===== src/rtl/axi_pkg.sv =====
// ---------------------------------------------------------------------------
// axi_pkg
//   Shared AXI definitions for the write-burst master: controller state
//   encoding, AXI burst-type codes and AXI response codes.
// ---------------------------------------------------------------------------
package axi_pkg;

    typedef enum logic [1:0] {
        IDLE = 2'd0,
        ADDR = 2'd1,
        DATA = 2'd2,
        RESP = 2'd3
    } wr_state_t;

    typedef enum logic [1:0] {
        BURST_FIXED = 2'b00,
        BURST_INCR  = 2'b01,
        BURST_WRAP  = 2'b10
    } axi_burst_t;

    typedef enum logic [1:0] {
        RESP_OKAY   = 2'b00,
        RESP_EXOKAY = 2'b01,
        RESP_SLVERR = 2'b10,
        RESP_DECERR = 2'b11
    } axi_resp_t;

endpackage


===== src/rtl/axi_wr_burst_master.sv =====
// ---------------------------------------------------------------------------
// axi_wr_burst_master
//   Issues one AXI write burst at a time: accepts a command (address, beats
//   minus one, ID), drives the AW channel, streams the beats from the IN_*
//   interface onto W (combinational pass-through), then waits for the B
//   response and reports it with a one-cycle DONE_VALID pulse.
//
// Ports
//   MASTER_CLK, MASTER_RSTN       clock, synchronous active-low reset
//   CMD_*                         burst command (valid/ready, addr, len, id)
//   IN_*                          write beat source (data, strb, valid/ready)
//   DONE_VALID, DONE_RESP         completion pulse and response
//   MASTER_WR_ADDR_*              AXI AW channel
//   MASTER_WR_DATA_*, _STRB       AXI W channel
//   MASTER_WR_BACK_*              AXI B channel
//
// Configuration
//   AXI_WR_TIMEOUT_EN  when defined, a B response not received within
//                      TIMEOUT_CYC cycles of entering RESP completes the
//                      burst with DONE_RESP = DECERR (2'b11).
// ---------------------------------------------------------------------------
module axi_wr_burst_master
    import axi_pkg::*;
#(
    parameter logic [1:0]  BURST_TYPE  = 2'b01,
    parameter int unsigned TIMEOUT_CYC = 1024
) (
    input  logic        MASTER_CLK,
    input  logic        MASTER_RSTN,
    input  logic        CMD_VALID,
    output logic        CMD_READY,
    input  logic [31:0] CMD_ADDR,
    input  logic [7:0]  CMD_LEN,
    input  logic [3:0]  CMD_ID,
    input  logic [31:0] IN_DATA,
    input  logic [3:0]  IN_STRB,
    input  logic        IN_VALID,
    output logic        IN_READY,
    output logic        DONE_VALID,
    output logic [1:0]  DONE_RESP,
    output logic [3:0]  MASTER_WR_ADDR_ID,
    output logic [31:0] MASTER_WR_ADDR,
    output logic [7:0]  MASTER_WR_ADDR_LEN,
    output logic [1:0]  MASTER_WR_ADDR_BURST,
    output logic        MASTER_WR_ADDR_VALID,
    input  logic        MASTER_WR_ADDR_READY,
    output logic [31:0] MASTER_WR_DATA,
    output logic [3:0]  MASTER_WR_STRB,
    output logic        MASTER_WR_DATA_LAST,
    output logic        MASTER_WR_DATA_VALID,
    input  logic        MASTER_WR_DATA_READY,
    input  logic [3:0]  MASTER_WR_BACK_ID,
    input  logic [1:0]  MASTER_WR_BACK_RESP,
    input  logic        MASTER_WR_BACK_VALID,
    output logic        MASTER_WR_BACK_READY
);

    if (TIMEOUT_CYC == 0) begin : g_bad_timeout
        $error("TIMEOUT_CYC must be at least 1");
    end

    wr_state_t   state, state_nxt;
    logic [31:0] addr_q;
    logic [7:0]  len_q;
    logic [3:0]  id_q;
    logic [8:0]  beat_cnt;   // 9 bits so len=255 counts 256 beats
    logic        last_beat;
    logic        w_hs;

    assign last_beat = (beat_cnt == {1'b0, len_q});
    assign w_hs      = (state == DATA) && IN_VALID && MASTER_WR_DATA_READY;

`ifdef AXI_WR_TIMEOUT_EN
    localparam int unsigned TMO_W = $clog2(TIMEOUT_CYC + 1);
    logic [TMO_W-1:0] tmo_cnt;
    logic             tmo_hit;

    assign tmo_hit = (tmo_cnt == TMO_W'(TIMEOUT_CYC));

    // Cycles spent in RESP; cleared everywhere else.
    always_ff @(posedge MASTER_CLK) begin
        if (!MASTER_RSTN || state != RESP) begin
            tmo_cnt <= '0;
        end else begin
            tmo_cnt <= tmo_cnt + 1'b1;
        end
    end
`endif

    always_ff @(posedge MASTER_CLK) begin
        if (!MASTER_RSTN) begin
            state    <= IDLE;
            addr_q   <= '0;
            len_q    <= '0;
            id_q     <= '0;
            beat_cnt <= '0;
        end else begin
            state <= state_nxt;
            if (state == IDLE && CMD_VALID) begin
                addr_q   <= CMD_ADDR;
                len_q    <= CMD_LEN;
                id_q     <= CMD_ID;
                beat_cnt <= '0;
            end else if (w_hs) begin
                beat_cnt <= beat_cnt + 9'd1;
            end
        end
    end

    always_comb begin
        state_nxt            = state;
        CMD_READY            = 1'b0;
        IN_READY             = 1'b0;
        DONE_VALID           = 1'b0;
        DONE_RESP            = '0;
        MASTER_WR_ADDR_ID    = '0;
        MASTER_WR_ADDR       = '0;
        MASTER_WR_ADDR_LEN   = '0;
        MASTER_WR_ADDR_BURST = '0;
        MASTER_WR_ADDR_VALID = 1'b0;
        MASTER_WR_DATA       = '0;
        MASTER_WR_STRB       = '0;
        MASTER_WR_DATA_LAST  = 1'b0;
        MASTER_WR_DATA_VALID = 1'b0;
        MASTER_WR_BACK_READY = 1'b0;

        unique case (state)
            IDLE: begin
                CMD_READY = 1'b1;
                if (CMD_VALID) state_nxt = ADDR;
            end
            ADDR: begin
                MASTER_WR_ADDR_VALID = 1'b1;
                MASTER_WR_ADDR_ID    = id_q;
                MASTER_WR_ADDR       = addr_q;
                MASTER_WR_ADDR_LEN   = len_q;
                MASTER_WR_ADDR_BURST = BURST_TYPE;
                if (MASTER_WR_ADDR_READY) state_nxt = DATA;
            end
            DATA: begin
                MASTER_WR_DATA       = IN_DATA;
                MASTER_WR_STRB       = IN_STRB;
                MASTER_WR_DATA_VALID = IN_VALID;
                MASTER_WR_DATA_LAST  = last_beat;
                IN_READY             = MASTER_WR_DATA_READY;
                if (w_hs && last_beat) state_nxt = RESP;
            end
            RESP: begin
                MASTER_WR_BACK_READY = 1'b1;
                if (MASTER_WR_BACK_VALID) begin
                    DONE_VALID = 1'b1;
                    DONE_RESP  = (MASTER_WR_BACK_ID == id_q) ? MASTER_WR_BACK_RESP
                                                             : RESP_SLVERR;
                    state_nxt  = IDLE;
                end
`ifdef AXI_WR_TIMEOUT_EN
                else if (tmo_hit) begin
                    DONE_VALID = 1'b1;
                    DONE_RESP  = RESP_DECERR;
                    state_nxt  = IDLE;
                end
`endif
            end
            default: state_nxt = IDLE;
        endcase

        // Reset is synchronous, so the state register still holds the old
        // state during the reset cycle; gate every output here instead.
        if (!MASTER_RSTN) begin
            CMD_READY            = 1'b0;
            IN_READY             = 1'b0;
            DONE_VALID           = 1'b0;
            DONE_RESP            = '0;
            MASTER_WR_ADDR_ID    = '0;
            MASTER_WR_ADDR       = '0;
            MASTER_WR_ADDR_LEN   = '0;
            MASTER_WR_ADDR_BURST = '0;
            MASTER_WR_ADDR_VALID = 1'b0;
            MASTER_WR_DATA       = '0;
            MASTER_WR_STRB       = '0;
            MASTER_WR_DATA_LAST  = 1'b0;
            MASTER_WR_DATA_VALID = 1'b0;
            MASTER_WR_BACK_READY = 1'b0;
        end
    end

endmodule


===== config.mk =====
export PLATFORM = ihp-sg13g2
export DESIGN_NAME = axi_wr_burst_master
export DESIGN_NICKNAME = d
export VERILOG_FILES = /design/src/rtl/axi_pkg.sv /design/src/rtl/axi_wr_burst_master.sv
export SDC_FILE = /design/constraint.sdc
export NUM_CORES = 1
export LEC_CHECK = 0
export BUFFER_PORTS_ARGS = -buffer_cell sg13g2_buf_1
export CAP_MARGIN = 20
export CELL_PAD_IN_SITES_DETAIL_PLACEMENT = 1
export CELL_PAD_IN_SITES_GLOBAL_PLACEMENT = 1
export CORE_MARGIN = 20
export CORE_UTILIZATION = 37
export CTS_BUF_LIST = sg13g2_buf_8 sg13g2_buf_16
export DETAILED_ROUTE_END_ITERATION = 8
export PLACE_DENSITY = 0.95
export SYNTH_ARGS = -nofsm -noshare
export SYNTH_HDL_FRONTEND = slang
export SYNTH_SLANG_ARGS = --single-unit

===== constraint.sdc =====
create_clock -name MASTER_CLK -period 2.99 [get_ports MASTER_CLK]
set_clock_uncertainty 0.2 [all_clocks]
set_input_delay 0.1495 -clock MASTER_CLK [delete_from_list [all_inputs] [get_ports MASTER_CLK]]
set_output_delay 0.1495 -clock MASTER_CLK [all_outputs]
set_load 0.03 [all_outputs]

Word-level counts from Yosys, hierarchy flattened
Cells that the tools add are included.
Operators by class
  $add $sub $neg: 1
  multiply operators: 0
  div/mod/pow operators: 0
  $lt $le $gt $ge: 0
  equal/unequal tests: 9
  shifts and indexed selects: 0
  mux-type cells: 36
  bitwise gates (word level): 1
  reduce and logical (&&, ||, !) cells: 7
Operators by type and width (count)
  $mux W32: 4
  $mux W2: 9
  $mux W1: 16
  $mux W4: 4
  $mux W8: 2
  $add A9 B1 Y9 const B: 1
  $eq A9 B8 Y1: 1
  $pmux W2 S4: 1
  $ne A2 B2 Y1 const B: 3
  $eq A2 B2 Y1 const B: 2
  $eq A4 B4 Y1: 1
  $logic_and A1 B1 Y1: 4
  $reduce_and A4 Y1: 1
  $eq A2 B1 Y1 const B: 1
  $logic_not A2 Y1: 1
  $ne A2 B1 Y1 const B: 1
  $reduce_or A2 Y1: 1
  $not A1 Y1: 1
Storage, ports and cells
  bits in registers: 55
  latch bits: 0
  memory bits (writable): 0
  ROM bits: 0
  input bits: 93
  output and inout port bits: 91
  logic and storage cells: 59
  memories kept: 0

Depth between registers and ports, before layout
Gate-level depths: netlist (run 1).
  word-level depth: 6
  gate-level depth with buffers: 6

Least setup slack after synthesis (run 1)
Ideal clock, no wire load.
  kind: reg-to-output
  from: reg state[0]
  to: out DONE_RESP[0]
  data arrival time: 916 ps
  setup slack: 1725 ps
  cell stages (with the launch flop): 4
  path buffers: 0
  cell sequence: dfrbpq_1 and3_1 and2_1 and3_1
On the way
  cells in the longest elaborated chain, start to end: 3
Ends and longest elaborated chain
  start: declaration: RTL line axi_wr_burst_master.sv:62  | wr_state_t state, state_nxt;
  start signal: assignment: RTL line axi_wr_burst_master.sv:98  | state <= state_nxt;
  $eq A2 B2 Y1: RTL line axi_wr_burst_master.sv:127  | unique case (state)
  $mux W2: RTL line axi_wr_burst_master.sv:127
  $mux W2: RTL line axi_wr_burst_master.sv:169  | if (!MASTER_RSTN) begin
  end: declaration: RTL line axi_wr_burst_master.sv:40  | output logic [1:0] DONE_RESP,
No other way between the ends.

Final worst setup path (run 1)
  from: in MASTER_RSTN
  to: out MASTER_WR_ADDR[5]
On the way
  cells in the longest elaborated chain, start to end: 1
Ends and longest elaborated chain
  start: declaration: RTL line axi_wr_burst_master.sv:29  | input logic MASTER_RSTN,
  $mux W32: RTL line axi_wr_burst_master.sv:169
  end: declaration: RTL line axi_wr_burst_master.sv:42  | output logic [31:0] MASTER_WR_ADDR,
No other way between the ends.

==> results, run 1 <==
- The share of synthesized area in the top cell type comes to 47.44%.
- The maximum clock frequency is 0.4563 GHz.
- The max-slew violation total from the final report was 0.
- Once the floorplan was initialized, standard cells occupied 38.06% of the core.
- By area the synthesized netlist is led by sg13g2_dfrbpq_1 (47%), sg13g2_and2_1 (14%), sg13g2_nand3_1 (7.5%).
- TritonCTS built the clock tree.
- The number of buffers between clock root and the deepest sink is 2.
- The total number of clock tree sinks is 55.
- The mean instance size in the synthesized netlist is 14.91 um^2.
- The number of global-route vias before repair is 3690.
- Setup repair after global routing left no endpoint under its margin.
- The number of max-fanout violations in the final report is 0.
- After routing the design area is 0.008370 mm^2.
- In the finished design, the share of the clock period the worst path needs comes to 73.29%.
- The remaining number of nets flagged by the antenna check after routing is 0.
- In the final layout, the multi-input gates occupy 0.002678 mm^2.
- The number of instances in the placed design is 625.
- The number of violations of the max-capacitance limit is 0.
- The placeable core region is 0.01492 mm^2.
- The library cell used as clock root buffer is sg13g2_buf_8.
- Among all flip-flop cells after synthesis, the most frequent one is sg13g2_dfrbpq_1.
- The fill cell total of the finished layout is 1098.
- The flow ran to the end, and the final reports show no timing, DRC or antenna violations.
- Global routing consumed, over all layers together, 9.501% of the routing resources.
- Sequential cells were found to cover 47.44% of the synthesized design area.
- The number of DRC violations after detailed routing is 0.
- The CTS clock-pin slew for the worst setup and hold paths is 0.03 ns.
- In the layout the commonest cells are sg13g2_buf_1 (222), sg13g2_and2_1 (88), sg13g2_dfrbpq_1 (55), sg13g2_tiehi (55), sg13g2_nand2_1 (48).
- In this run the critical register-to-register path is launched from state[0].
- The die covers 0.02686 mm^2.
- The worst setup path is captured at an output pin.
- The number of failing setup endpoints in the final timing report is 0.
- During placement, the flow inserted port buffers numbering 182.
- The maximum cell stage delay along the critical path is 0.35 ns.
- For this design the static power due to leakage is 377.9 nW.
- The initial antenna violation count is 0.
- For this run, the post-layout net count is 774.
- The via count of the routed design is 3559.
- The total power is 1.731 mW.
- In this run the cell area measured after placement is 0.007417 mm^2.
- The transition at the pin with the smallest max-transition slack is 0.2973 ns.
- The cell that appears most often on the critical path is sg13g2_buf_1.
- Pin placement for this block handled 184 I/O pins.
- The first global-routing pass estimated 28200 um of wire.
- In this run the worst hold path is classified as input pin to register.
- STA puts the critical path data required time at 2.64 ns.
- The signal arrival time at the worst endpoint is 1.84 ns.
- The number of H-tree levels is 3.
- In this run the worst setup path terminates at MASTER_WR_ADDR[5].
- Cells with a size suffix above 1 make up 1.912% of the layout.
- The maximum number of pins on one net before global-route repair is 9.
- The number of cells traversed by the worst register-to-register path is 8.
- The number of vias per cell after detailed routing is 5.234.
- After detailed routing, the average wire length per cell comes to 28.07 um.
- After synthesis the cells add up to 0.005679 mm^2.
- The maximum vdd drop is 4.210 mV.
- The synthesized design contains 55 register bits.
- The half-perimeter wire length of the detailed placement result is 14420 um.
- STA classifies the critical path startpoint as an input pin.
- The die span in x is 163.9 um.
- For this run, the detailed router's first-pass iteration total came to 4.
- The design received a total of 0 well taps at floorplan.
- Summed over all layers, the global routing overflow is 0.
- The slowest stage of the critical path belongs to the cell sg13g2_dlygate4sd3_1.
- The initialized floorplan defines 32 standard-cell rows.
- The CTS buffer count is 9.
- Walking the worst path, the cells encountered are dlygate4sd3_1 > buf_1 > inv_1 > nor3_1 > buf_1 > buf_1 > buf_1 > and2_1 > buf_1.
- Across the whole layout, storage elements account for 0.002694 mm^2.
- The final worst hold slack is 0.07622 ns.
- Routability-driven placement finished with a final weighted congestion of 0.5504.
- Post-CTS repair changed the size of 0 cells.
- The number of synthesis warnings is 1.
- The slack of the worst reg-to-reg path is 1.14 ns.
- The area growth from synthesis to final layout is 47.38%.
- The number of distinct library cells after synthesis is 27.
- In this run the worst setup path begins at MASTER_RSTN.
- The later pin in the worst-skew pair is clocked with a latency of 0.18 ns.
- The headroom to the max-slew limit is 88.14%.
- The repair_antennas step left the layout with diodes totalling 0.
- Excluding fillers, the count of instances in the completed layout stands at 680.
- Synthesis produced 381 cells.
- The worst path in the final design needs a cycle of 2.191 ns, including I/O delays and setup.
- Power spread over the standard cell area amounts to 206.8 mW/mm^2.
- The floorplan step set the die height to 163.9 um.
- The final layout contains routed wiring with a total length of 19090 um.
- Setup total negative slack on the finished layout was measured at 0 ns.
- The maximum fanout count along the critical path is 8.
- The leading cell type in the layout, fill and taps excluded is sg13g2_buf_1.
- The first routing iteration left 252 violations.
- Once the clock tree was built, the setup fixing pass inserted 0 buffers.
- The final hold violation count was 0.
- The critical path in this run is classified as input pin to output pin.
- The worst flop-to-flop path endpoint is addr_q[6].
- The synthesized design spends more area on one cell type than any other, namely sg13g2_dfrbpq_1.
[worst min-delay path by stage]
stage / startpoint / slack [ns] / to / depth (start not counted)
finish: MASTER_WR_ADDR_READY / 0.08 / state[1] / 3
global route: MASTER_WR_ADDR_READY / 0.07 / state[1] / 3
CTS: MASTER_WR_ADDR_READY / 0.06 / state[1] / 3
detailed placement: addr_q[16] / 0.09 / addr_q[16] / 2
global placement: addr_q[2] / 0.09 / addr_q[2] / 2
floorplan: MASTER_RSTN / 0.04 / state[1] / 1
[layer usage]
layer / global-route usage, % / up-vias / wire [um]
Metal5: 0 / - / 10
Metal4: 0 / 2 / 424
Metal3: 12.75 / 72 / 7310
Metal2: 26.97 / 1649 / 11340
Metal1: - / 1836 / -
[layout make-up]
type,instances,share of cell area [%]
inverters,5,0.3252
repair buffers,267,28.03
flip-flops and latches,55,32.19
multi-input cells,287,32.00
clock buffers,9,2.536
tie cells,56,4.856
clock inverters,1,0.06503
[state kept, by name (all words and copies together) (netlist names)]
| register | cells |
|---|---|
| id_q | 4 |
| addr_q | 32 |
| len_q | 8 |
| beat_cnt | 9 |
| state | 2 |
[stage by stage]
step | util, % | worst slack (ns)
4_1_cts | 56.09 | 0.7745
6_report | 56.09 | 0.7985
3_3_place_gp | 49.71 | 1.318
3_5_place_dp | 49.71 | 1.165
2_1_floorplan | - | 1.725
5_1_grt | 56.09 | 0.6309
[cells by family (layout without fill, tap and decap cells)]
group,Yosys count,count (layout),share of synthesized area (%)
mux,2,2,0.6390
buf+inv,37,282,5.144
simple gates,217,217,33.71
compound gates,49,49,7.955
other cells,2,56,0.2556
flops,55,55,47.44
xor+xnor,19,19,4.856
[cell usage after synthesis, types with 2 or more instances]
cell type,instances
sg13g2_and2_1,88
sg13g2_dfrbpq_1,55
sg13g2_nand2_1,48
sg13g2_nand3_1,47
sg13g2_a21oi_1,46
sg13g2_buf_1,17
sg13g2_nor2_1,15
sg13g2_xor2_1,15
sg13g2_buf_2,14
sg13g2_inv_1,5
sg13g2_nand4_1,4
sg13g2_xnor2_1,4
sg13g2_and3_1,3
sg13g2_nor3_1,3
sg13g2_a21o_1,2
sg13g2_mux2_1,2
sg13g2_nor4_1,2
sg13g2_nor4_2,2
[critical path, delay by kind of cell]
family | cells | cell delay (ns)
buffers and inverters | 7 | 1.34
AND/OR/NAND/NOR | 2 | 0.35
[timing repair]
item / CTS / global route
setup endpoints to repair: 0 / 0
hold buffers: 45 / 0
endpoints found under the hold margin: 45 / 0
[where the power goes]
| group | switching, mW | internal [mW] | total (mW) |
|---|---|---|---|
| Sequential | 0.0192 | 1.05 | 1.07 |
| Clock | 0.171 | 0.223 | 0.394 |
| Combinational | 0.156 | 0.108 | 0.265 |
| Total | 0.347 | 1.38 | 1.73 |
Note: power is estimated with default switching activity, not from simulation.
==> run 2: changes to the inputs <==
Settings changed: CORE_UTILIZATION 37 to 35.
Clock period 2.99 ns to 2.1 ns, I/O delays scaled along.
==> run 2 against run 1 <==
  * Setup slack worse by 0.63 ns
  * Hold slack worse by 0.047 ns
  * First-iteration DRC count is 14% lower
  * Clock-buffer cell count stayed put
  * Non-clock buffer count is 5 higher
  * Core utilization is 1.5 points lower
  * Largest cell class unchanged
  * Via count is 1.1% lower
  * Sequential share of layout area is 0.14 points lower
  * Critical path depth stayed put
  * Sequential cell count stayed put
  * Clock power is 44% higher
==> results, run 2 (synthesis results as in run 1) <==
- Traced cell by cell, the critical path runs through dlygate4sd3_1 > buf_1 > inv_1 > nor3_1 > buf_1 > buf_1 > buf_1 > and2_1 > buf_1.
- The worst setup path is captured at an output pin.
- The number of max-fanout violations in the final report was 0.
- Power comes to 2.472 mW.
- The number of placed instances, taps included, is 630.
- The register with the most flip-flops in the layout has 32 of them.
- The leakage power summed over all cells is 399.4 nW.
- The first-pass GRT wire length is 28380 um.
- The count of buffers added on input and output ports is 182.
- The number of I/O pins is 184.
- The initial antenna violation count is 0.
- The placed instances occupy a cell area of 0.007454 mm^2.
- On the critical path, the stage with the largest delay is an instance of sg13g2_dlygate4sd3_1.
- The maximum number of pins on one net before global-route repair is 9.
- The number of vias per cell after detailed routing is 5.140.
- The maximum fanout count along the critical path is 8.
- At the worst endpoint, the required time is 1.79 ns.
- The run finished with clean final reports.
- The startpoint type of the worst setup path is an input pin.
- Across the VDD grid, the largest voltage drop is 3.979 mV.
- After global routing the overflow that remains totals 0.
- At the end of routability-driven placement, the weighted congestion stood at 0.5937.
- The die span in x is 167.4 um.
- The worst pin sits at a relative slew slack of 89.47%.
- In this run the vertical extent of the chip is 167.4 um.
- For the finished layout, the period the worst path requires is 1.932 ns.
- The library cell used as clock root buffer is sg13g2_buf_8.
- For this floorplan the total number of well-tap instances is 0.
- The floorplan step defined a die boundary enclosing 0.02802 mm^2.
- The area growth from synthesis to final layout is 48.02%.
- The final cell count without fillers is 685.
- The number of placement rows is 32.
- In this design, the stage delay of the slowest critical-path cell is 0.35 ns.
- Max-cap violations in this run came to 0.
- The cell with the most instances on the worst path is sg13g2_buf_1.
- Setup violations remaining at the end of the flow were counted as 0.
- The final hold violation count is 0.
- The max-slew violation total from the final report came to 0.
- Clock tree synthesis found a total of 55 sinks.
- The pre-CTS setup slack is 0.4587 ns.
- The number of nets in the layout is 779.
- The minimum setup slack in the final design is 0.1682 ns.
- The number of setup buffers added after CTS is 0.
- The repair_antennas step left the layout with diodes totalling 0.
- After clock tree synthesis, the clock-pin slew on the worst setup and hold paths is 0.03 ns.
- With fillers left out, the area of the finished cells amounts to 0.008406 mm^2.
- The violation count after the first detailed-route iteration is 216.
- The HPWL after detailed placement is 15160 um.
- The number of clock buffers added by TritonCTS is 9.
- The global router's overall resource usage is 9.115%.
- The TritonCTS clock tree is built.
- The remaining number of nets flagged by the antenna check after routing is 0.
- The number of global-route vias before repair came to 3687.
- Of the available clock period, the critical path in the final layout requires 91.99%.
- After detailed routing, the total wire length is 19150 um.
- The number of DRC violations after detailed routing is 0.
- The power per standard cell area is 294.0 mW/mm^2.
- The final route contains 3521 vias.
- Ranked by flip-flop count, first place goes to addr_q.
- The largest registers in the layout are addr_q (32), beat_cnt (9), len_q (8).
- The initial core utilization is 36.91%.
- Setup repair after global routing left no endpoint under its margin.
- The kind of critical path is input pin to output pin.
- The transition at the pin with the smallest max-transition slack is 0.2639 ns.
- The worst hold path belongs to the class input pin to register.
- The region available for standard cell placement spans 0.01539 mm^2.
- The signal arrival time at the worst endpoint is 1.63 ns.
- The mean routed wirelength per cell is 27.95 um.
- The sum of negative setup slack is 0 ns.
- Cells with a size suffix above 1 make up 1.898% of the layout.
- The library cell used most frequently in the layout, excluding fill and tap cells, is sg13g2_buf_1.
- For this run, the detailed router's first-pass iteration total came to 7.
- In the layout the commonest cells are sg13g2_buf_1 (227), sg13g2_and2_1 (88), sg13g2_dfrbpq_1 (55), sg13g2_tiehi (55), sg13g2_nand2_1 (48).
- The insertion delay of the later-clocked pin in the worst-skew pair is 0.18 ns.
- Static timing analysis puts the maximum clock frequency at 0.5176 GHz.
- The number of H-tree levels is 3.
- The number of buffers between clock root and the deepest sink is 2.
- The quantity of gates resized following cts is 0.
-- run 2: changes by cell type in the layout (fill, tap and decap cells not counted), sizes merged --
cell / delta
buf: +5
-- run 2: worst max-delay path: cells and delay by family --
| kind | cells | cell delay [ns] |
|---|---|---|
| simple gates | 2 | 0.27 |
| buf+inv | 7 | 1.26 |
-- run 2: worst paths after layout --
path / endpoint / startpoint / depth (start not counted) / slack (ns)
setup / recovery: MASTER_WR_ADDR[13] / MASTER_RSTN / 9 / 0.17
setup reg to reg: addr_q[1] / state[0] / 7 / 0.58
hold / removal: beat_cnt[7] / CMD_VALID / 3 / 0.03
hold reg to reg: addr_q[6] / addr_q[6] / 2 / 0.10
-- run 2: metrics by stage --
step	utilization [%]	hold slack [ns]
finish	54.63	0.02914
global route	54.63	0.01832
CTS	54.63	0.01399
detailed placement	48.44	0.08443
global placement	48.44	0.07783
floorplan	-	-0.004534
-- run 2: where the power goes --
part	internal (mW)	switching (mW)
combinational	0.158	0.221
sequential	1.50	0.0278
clock	0.317	0.248
-- run 2: final cells by class --
cell class | count | area, um^2
fill | 1155 | 6980
sequential | 55 | 2694
multi-input combinational | 287 | 2678
timing repair buffer | 272 | 2382
tie | 56 | 406.4
clock buffer | 9 | 212.3
inverter | 5 | 27.22
clock inverter | 1 | 5.443
-- run 2: what timing repair did --
item	CTS	global route
hold endpoints to repair	45	0
setup endpoints to repair	0	0
hold buffers	45	0
-- run 2: layer usage --
layer	up-vias	routed length, um	GRT usage (%)
Metal3	46	6808	11.69
Metal1	1848	-	-
Metal4	0	217	0
Metal2	1627	12120	26.63
Metal5	-	0	0
==> run 3: changes to the inputs <==
Settings changed: GPL_TIMING_DRIVEN set to 0.
==> run 3 against run 2 <==
  * Sequential share of layout area fell by 0.62 points
  * Register-to-register slack got worse by 0.18 ns
  * Non-clock buffer count rose by 18
  * Total power rose by 1.4%
  * Sequential cell count did not move
  * Largest power group unchanged
  * Highest routed layer unchanged
==> results, run 3 (synthesis results as in run 1) <==
- For the worst setup path, the data required time is 1.79 ns.
- The number of instances in the placed design is 645.
- The register with the most flip-flops in the layout has 32 of them.
- The final worst hold slack is 0.02819 ns.
- The number of max-fanout violations in the final report came to 0.
- Entering global routing, the biggest net connects 11 pins.
- Along the worst path, the maximum fanout reaches 8.
- Counting flops per register, the top entry is addr_q.
- In this run the tightest slew margin relative to its limit is 89.16%.
- The mean routed wirelength per cell is 29.00 um.
- Leaving out fill and tap cells, the most frequent cell in the layout is sg13g2_buf_1.
- The kind of end point of the critical path is an output pin.
- The via count of the routed design is 3625.
- The run finished with clean final reports.
- In this run the most used layer during global routing was Metal2.
- The initial antenna violation count is 0.
- The total power is 2.507 mW.
- The half-perimeter wire length of the detailed placement result is 15990 um.
- The number of failing setup endpoints in the final timing report is 0.
- The first-pass GRT wire length is 30140 um.
- Prior to clock tree synthesis, the placed netlist has a worst setup slack of 0.1163 ns.
- Routability-driven placement finished with a final weighted congestion of 0.5785.
- The overall die area is 0.02802 mm^2.
- Of the cells placed in the final design, the portion with a size suffix greater than 1 is 4.125%.
- Global routing used 28.77% of the available Metal2 tracks.
- The die is 167.4 um wide.
- The minimum setup slack in the final design is 0.2062 ns.
- The class of the most critical hold timing path is input pin to register.
- For this block, the initial DRC count from the detailed router was 176.
- The maximum clock frequency is 0.5280 GHz.
- IR analysis of the VDD net gives a maximum drop of 6.639 mV.
- The largest single stage delay on the critical path is 0.19 ns.
- The transition at the pin with the smallest max-transition slack is 0.2718 ns.
- The leakage power summed over all cells is 393.3 nW.
- The final hold violation count is 0.
- The longest clock path from root to sink contains 2 buffers.
- The max-slew violation total from the final report is 0.
- In the layout the commonest cells are sg13g2_buf_1 (229), sg13g2_and2_1 (88), sg13g2_dfrbpq_1 (55), sg13g2_tiehi (55), sg13g2_nand2_1 (48).
- From bottom edge to top edge, the die measures 167.4 um.
- During tapcell insertion the tool placed 0 well taps.
- The number of nets in the layout is 797.
- At the later pin of the worst-skew pair, clock insertion delay measures 0.17 ns.
- The remaining number of nets flagged by the antenna check after routing is 0.
- The floorplan has 32 rows.
- The cell with the biggest individual delay on the critical path is sg13g2_dfrbpq_1.
- The number of DRC violations after detailed routing is 0.
- Global routing consumed, over all layers together, 9.670% of the routing resources.
- The overall routed net length is 20390 um.
- The count of cells in the finished layout, fillers not included, comes to 703.
- Measured on the finished design, the core utilization comes to 55.71%.
- The region available for standard cell placement spans 0.01539 mm^2.
- The final cycle utilization of the critical path is 90.18%.
- The number of global-route vias before repair is 3829.
- In the final layout, the registers with the most flip-flops are addr_q (32), beat_cnt (9), len_q (8).
- The cell sitting at the root of the clock tree is a sg13g2_buf_8.
- The initial core utilization is 36.91%.
- The number of H-tree levels is 3.
- The startpoint type of the worst setup path is a register.
- Dividing total power by cell area gives a power density of 292.5 mW/mm^2.
- During I/O placement, the number of pins put on the boundary was 184.
- The signal on the critical path passes through buf_1 > inv_1 > nor3_1 > buf_2 > buf_2 > buf_2 > buf_1 > and2_1 > buf_1.
- The number of vias per cell after detailed routing is 5.156.
- Adding up every negative setup slack in the final design gives 0 ns.
- The area growth from synthesis to final layout is 50.93%.
- Summing all non-filler instances in the final layout gives an area of 0.008571 mm^2.
- The TritonCTS clock tree is built.
- The critical path in this run is classified as register to output pin.
- The instance area at placement is 0.007595 mm^2.
- The global routing usage on Metal4 is 0%.
- The CTS buffer count is 9.
- The pre-antenna-repair detailed-routing pass consisted of 4 iterations.
- The total number of clock tree sinks is 55.
- The number of antenna diodes in the final layout is 0.
- After layout, the minimum clock period comes to 1.894 ns.
- After clock tree synthesis, the clock-pin slew on the worst setup and hold paths is 0.03 ns.
- Across the run, the number of max-cap violations was 0.
- Setup repair after global routing left no endpoint under its margin.
- The number of buffer cells added on primary ports is 182.
- The total overflow reported by the global router is 0.
- Data on the critical path arrives at its endpoint at 1.59 ns.
- The Metal3 capacity usage during global routing is 11.99%.
## run 3: cell count changes in the layout (fill, tap and decap cells not counted), sizes merged
cell  previous run  this run
buf            236       254
## run 3: worst paths after layout
| path | from | endpoint | slack [ns] | depth (start not counted) |
|---|---|---|---|---|
| max reg2reg | state[0] | beat_cnt[8] | 0.40 | 9 |
| min | MASTER_RSTN | state[0] | 0.03 | 4 |
| max | state[0] | MASTER_WR_ADDR_LEN[4] | 0.21 | 9 |
| min reg2reg | addr_q[16] | addr_q[16] | 0.10 | 2 |
## run 3: layout make-up
cell class	instances	area (um^2)
Clock inverter	1	5.443
Multi-Input combinational cell	287	2678
Tie cell	56	406.4
Fill cell	1151	6815
Inverter	5	27.22
Buffer	32	264.9
Timing Repair Buffer	258	2283
Clock buffer	9	212.3
Sequential cell	55	2694
## run 3: worst max-delay path: cells and delay by family, from the launching register on
kind                   cells  cell delay [ns]
AND/OR/NAND/NOR            2             0.25
buffers and inverters      7             0.99
flip-flops                 1             0.19
## run 3: report_power, final
group          total, mW  internal (mW)  switching (mW)
Combinational      0.408          0.172           0.236
Clock              0.574          0.317           0.256
Sequential          1.52           1.50          0.0260
## run 3: what timing repair did
| item | in CTS | in global routing |
|---|---|---|
| gates resized for setup | 0 | 1 |
| endpoints found under the hold margin | 45 | 0 |
| setup endpoints to repair | 0 | 12 |
| setup buffers | 0 | 1 |
| hold buffers | 45 | 0 |
## run 3: metal layers
layer	up-vias	wire length [um]	part of all wire [%]
Metal1	1878	-	-
Metal2	1694	12940	63
Metal3	53	7168	35
Metal4	0	278	1.4
Metal5	-	0	0
